`src/rtl/matmul_seq_pkg.sv`:
```
// Shared types for the matmul job sequencer: FSM state encoding and the queued job descriptor.
// Descriptor fields are sized for the widest supported configuration; unused upper bits stay zero.
package matmul_seq_pkg;

  localparam int MAX_DIM_BITS  = 16;
  localparam int MAX_ADDR_BITS = 32;

  typedef enum logic [1:0] {
    IDLE   = 2'd0,
    LAUNCH = 2'd1,
    WAIT   = 2'd2,
    RETIRE = 2'd3
  } seq_state_e;

  typedef struct packed {
    logic [MAX_DIM_BITS-1:0]  m;
    logic [MAX_DIM_BITS-1:0]  n;
    logic [MAX_DIM_BITS-1:0]  k;
    logic [MAX_ADDR_BITS-1:0] addr_in1;
    logic [MAX_ADDR_BITS-1:0] addr_in2;
    logic [MAX_ADDR_BITS-1:0] addr_out;
  } job_desc_t;

  // A descriptor with any empty dimension cannot be run by the core.
  function automatic logic has_zero_dim(input job_desc_t d);
    return (d.m == '0) || (d.n == '0) || (d.k == '0);
  endfunction

endpackage

```
`src/rtl/job_fifo.sv`:
```
// Synchronous descriptor FIFO; full/empty are registered from the next occupancy.
// Pushes while full and pops while empty are dropped.
module job_fifo #(
  parameter int WIDTH = 8,
  parameter int DEPTH = 4
) (
  input  logic                     clk,
  input  logic                     rst,
  input  logic                     push,
  input  logic [WIDTH-1:0]         wr_data,
  input  logic                     pop,
  output logic [WIDTH-1:0]         rd_data,
  output logic                     full,
  output logic                     empty,
  output logic [$clog2(DEPTH):0]   count
);

  localparam int PW = $clog2(DEPTH);
  localparam int CW = PW + 1;

  logic [WIDTH-1:0] mem [DEPTH];
  logic [PW-1:0]    wr_ptr;
  logic [PW-1:0]    rd_ptr;
  logic [CW-1:0]    count_next;
  logic             push_ok;
  logic             pop_ok;

  assign push_ok = push && !full;
  assign pop_ok  = pop && !empty;
  assign rd_data = mem[rd_ptr];

  always_comb begin
    count_next = count;
    case ({push_ok, pop_ok})
      2'b10:   count_next = count + 1'b1;
      2'b01:   count_next = count - 1'b1;
      default: count_next = count;
    endcase
  end

  // Pointers wrap naturally because DEPTH is a power of two.
  always_ff @(posedge clk) begin
    if (rst) begin
      wr_ptr <= '0;
      rd_ptr <= '0;
      count  <= '0;
      full   <= 1'b0;
      empty  <= 1'b1;
    end else begin
      if (push_ok) wr_ptr <= wr_ptr + 1'b1;
      if (pop_ok)  rd_ptr <= rd_ptr + 1'b1;
      count <= count_next;
      full  <= (count_next == CW'(DEPTH));
      empty <= (count_next == '0);
    end
  end

  always_ff @(posedge clk) begin
    if (push_ok) mem[wr_ptr] <= wr_data;
  end

endmodule

```
`src/rtl/matmul_job_sequencer.sv`:
```
// Queues matmul job descriptors and launches them one at a time on the systolic core.
// Optional PERF_CNT_EN adds a cycle_count port reporting the WAIT length of the last job.
module matmul_job_sequencer
  import matmul_seq_pkg::*;
#(
  parameter int MAT_SIZE_BITS = 4,
  parameter int BRAM_DEPTH    = 10,
  parameter int JOB_DEPTH     = 4,
  parameter int TIMEOUT_BITS  = 16
) (
  input  logic                     clk,
  input  logic                     rst,
  input  logic                     job_valid,
  output logic                     job_ready,
  input  logic [MAT_SIZE_BITS-1:0] job_m,
  input  logic [MAT_SIZE_BITS-1:0] job_n,
  input  logic [MAT_SIZE_BITS-1:0] job_k,
  input  logic [BRAM_DEPTH-1:0]    job_addr_in1,
  input  logic [BRAM_DEPTH-1:0]    job_addr_in2,
  input  logic [BRAM_DEPTH-1:0]    job_addr_out,
  input  logic                     go,
  input  logic                     auto_run,
  output logic                     core_start,
  output logic [MAT_SIZE_BITS-1:0] core_m,
  output logic [MAT_SIZE_BITS-1:0] core_n,
  output logic [MAT_SIZE_BITS-1:0] core_k,
  output logic [BRAM_DEPTH-1:0]    core_addr_in1,
  output logic [BRAM_DEPTH-1:0]    core_addr_in2,
  output logic [BRAM_DEPTH-1:0]    core_addr_out,
  input  logic                     core_done,
  input  logic                     core_err,
  output logic                     busy,
  output logic [7:0]               jobs_done,
  output logic                     err_sticky,
  output logic                     timeout
`ifdef PERF_CNT_EN
  ,
  output logic [31:0]              cycle_count
`endif
);

  localparam logic [1:0] ST_IDLE   = IDLE;
  localparam logic [1:0] ST_LAUNCH = LAUNCH;
  localparam logic [1:0] ST_WAIT   = WAIT;
  localparam logic [1:0] ST_RETIRE = RETIRE;
  localparam int         CW        = $clog2(JOB_DEPTH) + 1;

  logic [1:0]              state;
  logic                    armed;
  logic [TIMEOUT_BITS-1:0] watchdog;
  logic [TIMEOUT_BITS-1:0] watchdog_inc;
  logic                    watchdog_expired;
  job_desc_t               push_desc;
  job_desc_t               head_desc;
  logic                    push_fire;
  logic                    pop_fire;
  logic                    full;
  logic                    empty;
  logic [CW-1:0]           occupancy;
  logic                    queue_drains;
  logic                    unused_desc;

  assign job_ready        = !full;
  assign push_fire        = job_valid && job_ready;
  assign pop_fire         = (state == ST_RETIRE);
  assign busy             = (state != ST_IDLE);
  assign watchdog_inc     = watchdog + 1'b1;
  assign watchdog_expired = (watchdog_inc == '1);
  assign queue_drains     = (occupancy == CW'(1)) && !push_fire;
  // Upper descriptor bits are always zero; fold them so nothing dangles.
  assign unused_desc      = ^head_desc;

  always_comb begin
    push_desc          = '0;
    push_desc.m        = MAX_DIM_BITS'(job_m);
    push_desc.n        = MAX_DIM_BITS'(job_n);
    push_desc.k        = MAX_DIM_BITS'(job_k);
    push_desc.addr_in1 = MAX_ADDR_BITS'(job_addr_in1);
    push_desc.addr_in2 = MAX_ADDR_BITS'(job_addr_in2);
    push_desc.addr_out = MAX_ADDR_BITS'(job_addr_out);
  end

  job_fifo #(
    .WIDTH ($bits(job_desc_t)),
    .DEPTH (JOB_DEPTH)
  ) u_fifo (
    .clk     (clk),
    .rst     (rst),
    .push    (push_fire),
    .wr_data (push_desc),
    .pop     (pop_fire),
    .rd_data (head_desc),
    .full    (full),
    .empty   (empty),
    .count   (occupancy)
  );

  // Armed is cleared only when the retiring job leaves the queue empty.
  always_ff @(posedge clk) begin
    if (rst) begin
      armed <= 1'b0;
    end else if (state == ST_RETIRE && armed && queue_drains) begin
      armed <= 1'b0;
    end else if (go) begin
      armed <= 1'b1;
    end
  end

  always_ff @(posedge clk) begin
    if (rst) begin
      state         <= ST_IDLE;
      core_start    <= 1'b0;
      core_m        <= '0;
      core_n        <= '0;
      core_k        <= '0;
      core_addr_in1 <= '0;
      core_addr_in2 <= '0;
      core_addr_out <= '0;
      jobs_done     <= '0;
      err_sticky    <= 1'b0;
      timeout       <= 1'b0;
      watchdog      <= '0;
    end else begin
      core_start <= 1'b0;
      case (state)
        ST_IDLE: begin
          if (!empty && (auto_run || armed)) state <= ST_LAUNCH;
        end
        ST_LAUNCH: begin
          core_m        <= head_desc.m[MAT_SIZE_BITS-1:0];
          core_n        <= head_desc.n[MAT_SIZE_BITS-1:0];
          core_k        <= head_desc.k[MAT_SIZE_BITS-1:0];
          core_addr_in1 <= head_desc.addr_in1[BRAM_DEPTH-1:0];
          core_addr_in2 <= head_desc.addr_in2[BRAM_DEPTH-1:0];
          core_addr_out <= head_desc.addr_out[BRAM_DEPTH-1:0];
          watchdog      <= '0;
          if (has_zero_dim(head_desc)) begin
            err_sticky <= 1'b1;
            state      <= ST_RETIRE;
          end else begin
            core_start <= 1'b1;
            state      <= ST_WAIT;
          end
        end
        ST_WAIT: begin
          watchdog <= watchdog_inc;
          // A completion landing on the expiry cycle wins over the watchdog.
          if (core_done) begin
            if (core_err) err_sticky <= 1'b1;
            state <= ST_RETIRE;
          end else if (watchdog_expired) begin
            timeout    <= 1'b1;
            err_sticky <= 1'b1;
            state      <= ST_RETIRE;
          end
        end
        ST_RETIRE: begin
          jobs_done <= jobs_done + 8'd1;
          state     <= ST_IDLE;
        end
        default: state <= ST_IDLE;
      endcase
    end
  end

`ifdef PERF_CNT_EN
  logic [31:0] perf_cnt;

  always_ff @(posedge clk) begin
    if (rst) begin
      perf_cnt    <= '0;
      cycle_count <= '0;
    end else begin
      case (state)
        ST_LAUNCH: perf_cnt <= '0;
        ST_WAIT:   if (perf_cnt != '1) perf_cnt <= perf_cnt + 32'd1;
        ST_RETIRE: cycle_count <= perf_cnt;
        default:   perf_cnt <= perf_cnt;
      endcase
    end
  end
`endif

endmodule

```
`config.mk`:
```
export PLATFORM = asap7
export DESIGN_NAME = matmul_job_sequencer
export DESIGN_NICKNAME = d
export VERILOG_FILES = /design/src/rtl/matmul_seq_pkg.sv /design/src/rtl/job_fifo.sv /design/src/rtl/matmul_job_sequencer.sv
export SDC_FILE = /design/constraint.sdc
export NUM_CORES = 1
export LEC_CHECK = 0
export BUFFER_PORTS_ARGS = -buffer_cell BUFx2_ASAP7_75t_R
export CORE_MARGIN = 1
export CORE_UTILIZATION = 52
export CORNER = BC
export CTS_BUF_LIST = BUFx8_ASAP7_75t_R
export DETAILED_ROUTE_END_ITERATION = 8
export PLACE_DENSITY = 0.73
export SYNTH_ARGS = -nofsm -noshare
export SYNTH_HDL_FRONTEND = slang
export SYNTH_SLANG_ARGS = --single-unit
```
`constraint.sdc`:
```
# times in ps, capacitances in fF
create_clock -name clk -period 240 [get_ports clk]
set_input_delay 60 -clock clk [delete_from_list [all_inputs] [get_ports clk]]
set_output_delay 60 -clock clk [all_outputs]
set_load 2 [all_outputs]
```
# Word level (Yosys, flattened, before mapping)
# Memories as Yosys holds them, arrays and structs flattened. A register that Yosys moved wholly into a read port is not among the register bits.
# Index checks and enable logic that the tools add are counted.
# word_totals
reg_bits	81
latchBits	0
mem_bits_rw	168
romBits	0
input_bits	49
output_inout_bits	55
n_memories	1
# memory_table
name	depth	width	read_ports	rd_clocked_by_memory_dff	wr	line_no	rtl
u_fifo.mem	4	42	1	1	1	job_fifo.sv:21	logic [WIDTH-1:0] mem [DEPTH];
# op_classes
add_sub_neg	6
multipliers	0
div_mod_pow	0
magnitude_cmp	0
n_eq_ne	12
n_shift	0
muxes	17
bitwise	2
reduce_logical	25
# op_table
cell	count
$logic_not 16->1	3
$pmux 16 s2	1
$add 16x1->16 const B	1
$eq 16x16->1 const B	1
$mux 2	5
$add 8x1->8 const B	1
$mux 1	8
$pmux 2 s4	1
$logic_and 1x1->1	7
$eq 2x2->1 const B	3
$ne 3x3->1 const B	2
$pmux 3 s2	1
$add 2x1->2 const B	2
$eq 2x1->1 const B	2
$ne 2x2->1 const B	2
$reduce_and 4->1	1
$reduce_bool 2->1	2
$reduce_or 2->1	2
$add 3x1->3 const B	1
$eq 3x1->1 const B	1
$eq 3x3->1 const B	1
$logic_not 1->1	3
$logic_not 3->1	1
$logic_or 1x1->1	3
6 further kinds	7

# Longest topological paths before layout
# Gate-level depths: netlist of the first run.
# depth
word_depth	6
mapped_depth	8
mapped_depth_nobuf	6

# Cells and area by module
# Synthesis of the first run repeated with hierarchy kept, for this count alone.
# unflattened
hier_cells	3443
hier_area_um2	432.720
# by_module_without_submodules
mod	n_inst	cells_per_inst	area_per_inst_um2	seq_area_each_um2
job_fifo	1	3018	380.640	171.169
matmul_job_sequencer	1	425	52.080	20.995

# Least setup slack after synthesis of the first run
# No wires, ideal clock.
# synth_path
kind	flip-flop to flip-flop
start	register watchdog[0]
end	register watchdog[15]
setup_time_ps	15.3
arrival_ps	201.2
slack_ps	23.5
path_stages_with_launch	8
n_path_buf	1
path_cell_list	DFFHQNx1 -> OR5x1 -> BUFx3 -> OR4x2 -> NOR3x2 -> AND4x1 -> AO21x1 -> AO32x2
# synth_between
elab_chain_len	2
# synth_rtl
element	line_no	rtl
from (decl)	matmul_job_sequencer.sv:50	logic [TIMEOUT_BITS-1:0] watchdog;
from (signal assigned)	matmul_job_sequencer.sv:146	watchdog <= watchdog_inc;
$add 16x1->16	matmul_job_sequencer.sv:67	assign watchdog_inc = watchdog + 1'b1;
$pmux 16 s2	matmul_job_sequencer.sv:125	case (state)
# No other way between the ends.
# A chain may end at the register's enable or synchronous reset.

# Final worst setup path of the first run
# layout_path
start	register state[1]
end	output port busy
# layout_between
elab_chain_len	1
# layout_rtl
element	line_no	rtl
from (decl)	matmul_job_sequencer.sv:48	logic [1:0] state;
from (signal assigned)	matmul_job_sequencer.sv:111	state <= ST_IDLE;
from (signal assigned)	matmul_job_sequencer.sv:127	if (!empty && (auto_run || armed)) state <= ST_LAUNCH;
from (signal assigned)	matmul_job_sequencer.sv:139	state <= ST_RETIRE;
$reduce_bool 2->1	matmul_job_sequencer.sv:66	assign busy = (state != ST_IDLE);
to (decl)	matmul_job_sequencer.sv:32	output logic busy,
# No other way between the ends.

==> results of run 1 <==
[registers in the layout, summed over array words and instances (netlist names), 2 cells and up, named ones only]
register / flops
core_addr_in1: 10
core_addr_in2: 10
core_addr_out: 10
core_k: 4
core_m: 4
core_n: 4
jobs_done: 8
state: 2
u_fifo.count: 3
u_fifo.mem: 168
u_fifo.rd_ptr: 2
u_fifo.wr_ptr: 2
watchdog: 16
[power breakdown]
part           total (W)  switching [W]  internal [W]  leakage (nW)
Sequential       0.00273       0.000325       0.00240          39.3
Clock            0.00126       0.000552      0.000705          5.91
Combinational    0.00141       0.000611      0.000798          63.2
Total            0.00539        0.00149       0.00390           108
[worst min path at each step]
stage	slack, ps	cells past startpoint	start	endpoint
2_1_floorplan	35	1	timeout$_SDFFE_PP0P_	timeout$_SDFFE_PP0P_
3_3_place_gp	36	1	timeout$_SDFFE_PP0P_	timeout$_SDFFE_PP0P_
3_5_place_dp	37	1	timeout$_SDFFE_PP0P_	timeout$_SDFFE_PP0P_
4_1_cts	10	2	job_addr_out[0]	u_fifo.mem[3][0]$_DFFE_PP_
5_1_grt	9	2	job_addr_in1[4]	u_fifo.mem[3][24]$_DFFE_PP_
6_report	13	2	job_addr_out[0]	u_fifo.mem[2][0]$_DFFE_PP_
[metal layers]
metal	vias to the layer above	part of all wire	GRT usage	routed length [um]
M1	4353	-	-	-
M2	5560	0.41	0.212	1170
M3	448	0.48	0.180	1360
M4	108	0.077	0.0186	220
M5	0	0.035	0.0228	100
M6	0	0	0	0
M7	-	0	0	0
[area by class of cell]
type / instances / area (um2)
Timing Repair Buffer: 140 / 11.6
Inverter: 167 / 7.30
Clock buffer: 37 / 6.47
Sequential cell: 251 / 73.2
Multi-Input combinational cell: 762 / 72.8
Clock inverter: 12 / 0.598
Fill cell: 1588 / 127
Tap cell: 128 / 3.73
[through the flow]
| step | hold WS, ps | std cells | utilization | area [um2] | total power, W |
|---|---|---|---|---|---|
| 2_1_floorplan | 35.3 | 1266 | - | 160 | 0.00397 |
| 3_3_place_gp | 36.3 | 1448 | 0.558 | 169 | 0.00417 |
| 3_5_place_dp | 36.6 | 1448 | 0.558 | 169 | 0.00418 |
| 4_1_cts | 9.97 | 1497 | 0.581 | 176 | 0.00541 |
| 5_1_grt | 8.71 | 1497 | 0.581 | 176 | 0.00556 |
| 6_report | 13.4 | 1497 | 0.581 | 176 | 0.00539 |
[worst max-delay path, cell delays in order (launching register included)]
cell and delay (ps):
DFFHQNx1 44, BUFx3 30, NAND2x1 15, BUFx2 17
[placed cells by master (no fill, tap or decap)]
cell and n:
NAND3x1 1, XNOR2x2 6, OR2x2 7, XOR2x2 1, AOI21x1 7, OA21x2 12
OR4x1 18, BUFx2 103, NAND2x1 104, AO32x2 1, OA211x2 132, INVx4 1
OAI21x1 3, AND3x1 21, DFFHQNx1 250, AOI211x1 1, AO32x1 3, NOR3x2 1
AND4x1 2, AND3x2 2, AOI22x1 1, OR5x1 4, BUFx6f 15, OR4x2 1
XNOR2x1 1, INVx2 2, AND2x2 16, DFFHQNx3 1, BUFx3 22, OR3x1 60
OA222x2 1, BUFx8 37, AO21x1 177, INVx1 176, OA31x2 1, NOR2x1 178
[kinds of logic after synthesis]
family	count (synthesis)
and+or+nand+nor	415
AOI/OAI and AO/OA	339
buffers and inverters	253
DFF	251
xor gates and xnor gates	8
==> flow_summary_export.csv, run 1 <==
group,metric,value,unit
power,p_leak,108,nW
synthesis,syn_area,160,um2
route,vias,10500,
clock_tree,cts_hold_buf,0,
floorplanning,initial_core_util,0.528,
sta,rsz0062_at_grt,"no",
grt,grt_overflow_total,0,
synthesis,synth_comb_area_leader,"simple AND/OR/NAND/NOR gates",
setup_path,r2r_slack,20,ps
synthesis,synth_warnings,1,
clock_tree,clkTransAtPathRegs,12,ps
setup_path,worstPathMaxFanout,19,
placed_design,io_buffers,103,
floorplanning,fp.dieH,19.5,um
cells_and_area,final_layout_size_suffix_gt1_frac,0.264,
setup_path,path_class,"reg -> out",
clock_tree,cts_root_buf,"BUFx8",
placed_design,gp_congestion,0.537,
setup_path,crit_required,180,ps
setup_path,cp-start-kind,"flip-flop",
placed_design,hpwl,1840,um
synthesis,synth-xor-area-share,0.00813,
synthesis,yosysTopAreaCellShare,0.458,
route,wire_per_inst,1.90,um
grt,track_usage,0.0891,
setup_path,r2r_end,"core_addr_out[0]$_SDFFE_PP0P_",
setup_path,endpoint_kind,"output port",
synthesis,ys_types,31,
synthesis,synth-compound-area-share,0.216,
synthesis,synth_seq_area_share,0.458,
route,via_per_inst,6.99,
synthesis,synth.most_common_cell,"DFFHQNx1",
floorplanning,core,302,um2
synthesis,yosysTopAreaCell,"DFFHQNx1",
placed_design,dp_slack,17.5,ps
sta,post-route-period-util,0.956,
synthesis,synth.area.top_cells,"DFFHQNx1 46%, NOR2x1 9.8%, AO21x1 9.7%, OA211x2 9.6%, NAND2x1 5.7%",
grt,grt_pass1_vias,9512,
route,firstDrtPassIters,4,
synthesis,ys.flop_type,"DFFHQNx1",
grt,grt_max_degree,49,
floorplanning,io-pin-count,104,
flow_run,max-cap-violations,0,
route,drt-total-wl,2840,um
clock_tree,cts_made_buffers,30,
cells_and_area,antennaDiodeCount,0,
power,ir_drop,0.00725,V
synthesis,synthesis.nets,1315,
sta,finalSetupViolCount,0,
setup_path,crit_arrival,169,ps
clock_tree,h-tree-depth,1,
synthesis,netlist_top_cells_count,"251 x DFFHQNx1, 178 x NOR2x1, 177 x AO21x1",
grt,grt_pass1_wl,4560,um
cells_and_area,nets,1401,
floorplanning,fp-row-count,64,
clock_tree,clkSinkCount,251,
synthesis,syn_area_per_cell,0.126,um2
sta,max_freq,4.36,GHz
power,p_per_area,30700,nW/um2
synthesis,syn_inst,1266,
clock_tree,cts_buffer_depth,3,
route,drt-initial-drc-count,325,
sta,timing.final.ws_setup,10.5,ps
floorplanning,die_area,381,um2
run_status,status,"complete, no violations",
sta,drv_slew,0,
clock_tree,post-cts-setup-buffer-count,0,
floorplanning,die_x,19.5,um
sta,maxSlewHeadroom,0.638,
setup_path,rr_worst_depth,5,
synthesis,synthAdderAreaFrac,0,
synthesis,synth_simple_gate_area_frac,0.232,
clock_tree,cts_resized,0,
sta,hold_viol,0,
worst_hold_path,hold_class,"in -> reg",
sta,post-route-min-period,229,ps
clock_tree,cts_tree,"built",
sta,worst_pin_slew,116,ps
route,drc,0,
sta,fin_setup_tns,0,ps
synthesis,ys_ff_latch,251,
route,ant_nets,0,
synthesis,synthArstFlopShare,0,
clock_tree,clk_latency,64,ps
cells_and_area,area_growth,10.1,%
sta,fin_worst_skew,4.39,ps
setup_path,setup.worst_path.end,"busy",
setup_path,cp-startpoint,"state[1]$_SDFFE_PP0P_",
(Power assumes the default switching activity.)
==> run 2, diff against run 1 <==
- ABC_AREA: unset -> 1
- CTS_BUF_LIST: BUFx8_ASAP7_75t_R -> unset
==> run 2 against run 1 <==
Net effect: sequential share of layout area fell by 2.5 points; power fell by 15%; clock power rose by 3%; fmax fell by 0.31%; highest routed layer unchanged; area after synthesis rose by 5.7%; worst hold slack got worse by 8.1 ps; global-route usage fell by 0.088 points; via count rose by 5.0%; combinational power fell by 28%; clock skew rose by 1.8 ps; die area rose by 5.1%.
==> flow_summary_export.csv, run 2 <==
group,metric,value,unit
route,ant_nets,0,
route,wirelength_m2,1220,um
cells_and_area,utilization,0.584,
clock_tree,cts_made_buffers,29,
route,top_layer_used,"M5",
route,drt-initial-drc-count,184,
floorplanning,fp.dieH,20.0,um
power,power_frac_comb,0.222,
synthesis,netlist_top_cells_count,"251 x DFFHQNx1, 230 x INVx1, 182 x NOR2x1",
run_status,status,"complete, no violations",
setup_path,cp-start-kind,"flip-flop",
sta,worst_pin_slew,96.7,ps
clock_tree,cts_tree,"built",
synthesis,synth.area.top_cells,"DFFHQNx1 43%, OA21x2 9.6%, NOR2x1 9.4%, AO21x1 8.6%, NAND2x1 6.1%",
synthesis,ys_ff_latch,251,
cells_and_area,antennaDiodeCount,0,
power,ir_drop,0.00824,V
route,wl_m3,1420,um
clock_tree,h-tree-depth,1,
setup_path,crit_arrival,170,ps
sta,maxSlewHeadroom,0.698,
worst_hold_path,hold_class,"in -> reg",
synthesis,yosysTopAreaCell,"DFFHQNx1",
power,seqPwrFrac,0.494,
cells_and_area,fillers,1719,
clock_tree,cts_buffer_depth,3,
cells_and_area,final_layout_size_suffix_gt1_frac,0.317,
synthesis,synth.most_common_cell,"DFFHQNx1",
floorplanning,core,320,um2
synthesis,synthArstFlopShare,0,
sta,drv_slew,0,
floorplanning,die_area,401,um2
power,p_sw,0.00120,W
cells_and_area,largest_reg_flops,168,
placed_design,hpwl,1920,um
cells_and_area,largestRegisters,"u_fifo.mem (168), watchdog (16)",
power,p_leak,113,nW
cells_and_area,stdcell_area,187,um2
sta,fin_worst_skew,6.20,ps
route,via_per_inst,6.68,
power,swShare,0.262,
sta,post-route-min-period,230,ps
cells_and_area,regMostFlops,"u_fifo.mem",
setup_path,endpoint_kind,"output port",
flow_run,max-cap-violations,0,
synthesis,synth_seq_area_share,0.434,
power,power_frac_clock,0.284,
power,power,0.00456,W
clock_tree,cts_resized,0,
route,wire_per_inst,1.78,um
synthesis,syn_inst,1375,
synthesis,ys.flop_type,"DFFHQNx1",
placed_design,gp_congestion,0.533,
placed_design,io_buffers,103,
cells_and_area,area_growth,10.9,%
clock_tree,clkSinkCount,251,
grt,grt_max_degree,45,
power,p_per_area,24400,nW/um2
clock_tree,cts_root_buf,"BUFx4",
cells_and_area,nets,1542,
synthesis,syn_area,169,um2
sta,post-route-period-util,0.959,
cells_and_area,layout_commonest_cell,"DFFHQNx1",
grt,grt_pass1_wl,4790,um
setup_path,crit_required,180,ps
sta,rsz0062_at_grt,"no",
cells_and_area,final_cell_mix,"250 x DFFHQNx1, 230 x INVx1, 181 x NOR2x1",
floorplanning,io-pin-count,104,
grt,grt_overflow_total,0,
floorplanning,die_x,20.0,um
setup_path,worstPathMaxFanout,4,
grt,track_usage,0.0882,
sta,max_freq,4.34,GHz
power,p_int,0.00337,W
synthesis,synth_warnings,1,
route,wl_m4,195,um
sta,fin_setup_tns,0,ps
setup_path,path_class,"reg -> out",
synthesis,yosysTopAreaCellShare,0.434,
sta,finalSetupViolCount,0,
floorplanning,fp-row-count,66,
placed_design,place_area,177,um2
route,drc,0,
synthesis,syn_area_per_cell,0.123,um2
synthesis,ys_types,40,
floorplanning,initial_core_util,0.527,
route,firstDrtPassIters,3,
sta,hold_viol,0,
synthesis,synthesis.nets,1424,
grt,grt_pass1_vias,10300,
route,drt-total-wl,2930,um
clock_tree,clkTransAtPathRegs,13,ps
clock_tree,clk_latency,75,ps
route,vias,11000,
## run 2: cell count changes in the layout (fill, tap and decap cells not counted), sizes merged, moves of 8 or more
cell   before  now
AO21      177  165
NAND2     104  123
OA211     132   36
AOI21       7   38
OA21       12  158
NOR2      178  186
OR4        19    1
OR3        60    4
OAI22       0    9
BUF       177  223
INV       179  234
## run 2: repair_timing
action	CTS	global route
setup buffers	0	0
hold buffers	33	8
endpoints found under the setup margin	0	0
hold endpoints to repair	36	22
## run 2: metrics by stage
stage	cells	hold WS, ps	setup WS, ps
floorplan	1375	35.3	37.1
global placement	1553	36.4	24.1
detailed placement	1553	36.7	20.4
CTS	1639	0.0584	7.29
global route	1647	0.310	2.89
finish	1647	5.32	9.81
## run 2: metal layers
layer	vias to the layer above	GRT usage
M7	-	0
M6	0	0
M5	0	0.0216
M4	92	0.0173
M3	408	0.182
M2	5916	0.208
M1	4581	-
## run 2: kinds of logic after synthesis
kind of cell,share of synthesized area
AOI/OAI and AO/OA,0.258
and+or+nand+nor,0.201
buffers and inverters,0.100
DFF,0.434
xor gates and xnor gates,0.00777
## run 2: power by group through the flow
stage	clock, W	combinational [W]	sequential [W]
floorplan	0	0.000871	0.00229
global placement	0	0.000989	0.00230
detailed placement	0	0.000995	0.00230
CTS	0.00131	0.00101	0.00226
global route	0.00136	0.00106	0.00227
finish	0.00130	0.00101	0.00225
## run 2: worst paths after layout
path | end | cells after the start | startpoint | slack (ps)
setup / recovery | busy | 3 | state[0]$_SDFFE_PP0P_ | 10
setup reg to reg | core_addr_in1[1]$_SDFFE_PP0P_ | 6 | flip-flop | 26
hold reg to reg | err_sticky$_SDFFE_PP0P_ | 1 | err_sticky$_SDFFE_PP0P_ | 37
hold / removal | u_fifo.mem[2][30]$_DFFE_PP_ | 2 | job_k[0] | 5
## run 2: cell type report
cell class	instances	area (um2)	share of cell area
timing repair buffer	171	13.5	0.0721
tap	132	3.85	0.0206
sequential	251	73.2	0.391
inverter	233	10.3	0.0551
multi-input combinational	807	78.9	0.422
clock inverter	1	0.0729	0.000390
clock buffer	52	7.28	0.0389
## run 2: critical path, stage by stage, from the launching register on
cell	delay [ps]
DFFHQNx1	47
BUFx3	23
NAND2x1	8
BUFx2	17
==> run 3, diff against run 2 <==
- ABC_AREA: 1 -> unset
- ABC_CLOCK_PERIOD_IN_PS: unset -> 240
- CELL_PAD_IN_SITES_DETAIL_PLACEMENT: unset -> 0
- CELL_PAD_IN_SITES_GLOBAL_PLACEMENT: unset -> 2
- CORE_UTILIZATION: 52 -> 39
- PLACE_DENSITY: 0.73 -> unset
- PLACE_DENSITY_LB_ADDON: unset -> 0.1
==> run 3 against run 2 <==
Net effect: critical path depth stayed put; core utilization is 14 points lower; wire length is 12% higher; critical endpoint unchanged.
==> flow_summary_export.csv, run 3 (same netlist as run 1, synthesis figures left out) <==
group,metric,value,unit
floorplanning,fp-row-count,74,
power,swShare,0.279,
route,firstDrtPassIters,3,
setup_path,cp-start-kind,"flip-flop",
clock_tree,clkSinkCount,251,
cells_and_area,fillers,2195,
clock_tree,cts_made_buffers,31,
setup_path,crit_required,180,ps
setup_path,crit_arrival,170,ps
sta,fin_setup_tns,0,ps
worst_hold_path,whs_endpoint,"watchdog[13]$_SDFFE_PP0P_",
power,p_per_area,30000,nW/um2
cells_and_area,regMostFlops,"u_fifo.mem",
placed_design,hpwl,2100,um
floorplanning,io-pin-count,104,
setup_path,path_class,"reg -> out",
power,p_leak,113,nW
floorplanning,die_x,22.2,um
power,power_frac_comb,0.266,
setup_path,r2r_slack,17,ps
sta,post-route-min-period,230,ps
worst_hold_path,holdPathStages,3,
worst_hold_path,hold_class,"in -> reg",
route,drt-total-wl,3280,um
setup_path,rr_worst_depth,5,
sta,worst_pin_slew,151,ps
cells_and_area,antennaDiodeCount,0,
sta,rsz0062_at_grt,"no",
grt,grt_pass1_wl,5130,um
clock_tree,cts_buffer_depth,3,
sta,hold_viol,0,
clock_tree,cts_tree,"built",
cells_and_area,register_area,73.2,um2
cells_and_area,largestRegisters,"u_fifo.mem (168), watchdog (16)",
route,ant_nets,0,
clock_tree,h-tree-depth,1,
setup_path,worstPathMaxFanout,19,
cells_and_area,area_growth,13.4,%
sta,finalSetupViolCount,0,
run_status,status,"complete, no violations",
clock_tree,cts_root_buf,"BUFx4",
cells_and_area,layout_commonest_cell,"DFFHQNx1",
grt,grt_overflow_total,0,
worst_hold_path,worstHoldStart,"rst",
setup_path,r2r_end,"core_addr_in2[8]$_SDFFE_PP0P_",
route,wire_per_inst,2.09,um
floorplanning,die_area,494,um2
floorplanning,initial_core_util,0.396,
sta,maxSlewHeadroom,0.529,
grt,grt_pass1_vias,9808,
cells_and_area,multi_input_area,72.8,um2
route,drc,0,
sta,max_freq,4.35,GHz
floorplanning,core,404,um2
cells_and_area,nets,1454,
power,ir_drop,0.00759,V
power,p_int,0.00392,W
cells_and_area,largest_reg_flops,168,
power,power_frac_clock,0.231,
clock_tree,clk_latency,78,ps
cells_and_area,final_cell_mix,"250 x DFFHQNx1, 178 x NOR2x1, 177 x AO21x1",
clock_tree,clkTransAtPathRegs,12,ps
placed_design,place_inst,1471,
cells_and_area,stdcell_count,1568,
placed_design,io_buffers,103,
sta,post-route-period-util,0.957,
setup_path,endpoint_kind,"output port",
grt,grt_max_degree,73,
flow_run,max-cap-violations,0,
route,via_per_inst,6.75,
cells_and_area,final_layout_size_suffix_gt1_frac,0.297,
placed_design,gp_congestion,0.532,
power,p_sw,0.00151,W
route,drt-initial-drc-count,220,
grt,track_usage,0.0787,
floorplanning,fp.dieH,22.2,um
sta,drv_slew,0,
sta,fin_worst_skew,6.00,ps
power,seqPwrFrac,0.503,
route,vias,10600,
run 3: cell types whose count changed in the layout (fill, tap and decap cells not counted), sizes merged, moves of 18 or more:
| cell | before | now |
|---|---|---|
| AOI21 | 38 | 7 |
| INV | 234 | 169 |
| OA21 | 158 | 12 |
| NAND2 | 123 | 104 |
| OA211 | 36 | 132 |
| OR4 | 1 | 19 |
| OR3 | 4 | 60 |
run 3: how the worst max path moves through the flow:
stage | start | to | slack [ps] | depth (start not counted)
3_5_place_dp | job_valid | u_fifo.mem[1][5]$_DFFE_PP_ | 22 | 7
3_3_place_gp | job_valid | u_fifo.mem[1][5]$_DFFE_PP_ | 22 | 7
4_1_cts | state[1]$_SDFFE_PP0P_ | busy | 0.4 | 3
5_1_grt | state[1]$_SDFFE_PP0P_ | busy | 0.7 | 3
2_1_floorplan | watchdog[0]$_SDFFE_PP0P_ | watchdog[15]$_SDFFE_PP0P_ | 24 | 7
6_report | state[1]$_SDFFE_PP0P_ | busy | 10 | 3
run 3: cell type report:
class                           count  area share
Inverter                          167      0.0404
Clock inverter                      2     0.00105
Clock buffer                       46      0.0369
Sequential cell                   251       0.405
Tap cell                          148      0.0238
Timing Repair Buffer              192      0.0910
Multi-Input combinational cell    762       0.402
run 3: worst max-delay path, stage by stage (launching register included):
cell and delay [ps]:
DFFHQNx1 41, BUFx6f 22, NAND2x1 12, BUFx2 16
run 3: timing repair:
action                                 in CTS  in global routing
endpoints found under the hold margin     164                  5
setup buffers                               0                  5
setup endpoints to repair                   1                  2
pin swaps                                   0                  1
hold buffers                               42                  2
resized for setup                           3                  1
run 3: metrics by stage:
stage	area [um2]	setup WS (ps)	utilization	hold slack [ps]	total power (W)
after detailed placement	170	22.0	0.422	36.7	0.00420
after CTS	180	0.424	0.447	0.460	0.00546
after global routing	181	0.744	0.449	4.38	0.00563
final	181	10.3	0.449	11.6	0.00543
after floorplan	160	23.5	-	35.3	0.00397
after global placement	170	22.1	0.422	36.5	0.00420
run 3: routing by layer:
metal  share of wire  global-route usage  wire (um)  vias up
M1                 -                   -          -     4457
M2              0.46               0.194       1490     5683
M3              0.45               0.152       1490      335
M4             0.056              0.0190        182      108
M5             0.034              0.0187        112        0
M6                 0                   0          0        0
M7                 0                   0          0        -
run 3: power groups by stage:
stage	clock network, W	logic, W	registers [W]
after floorplan	0	0.00122	0.00275
after global placement	0	0.00142	0.00278
after detailed placement	0	0.00142	0.00278
after CTS	0.00128	0.00144	0.00273
after global routing	0.00134	0.00153	0.00276
final	0.00126	0.00145	0.00273
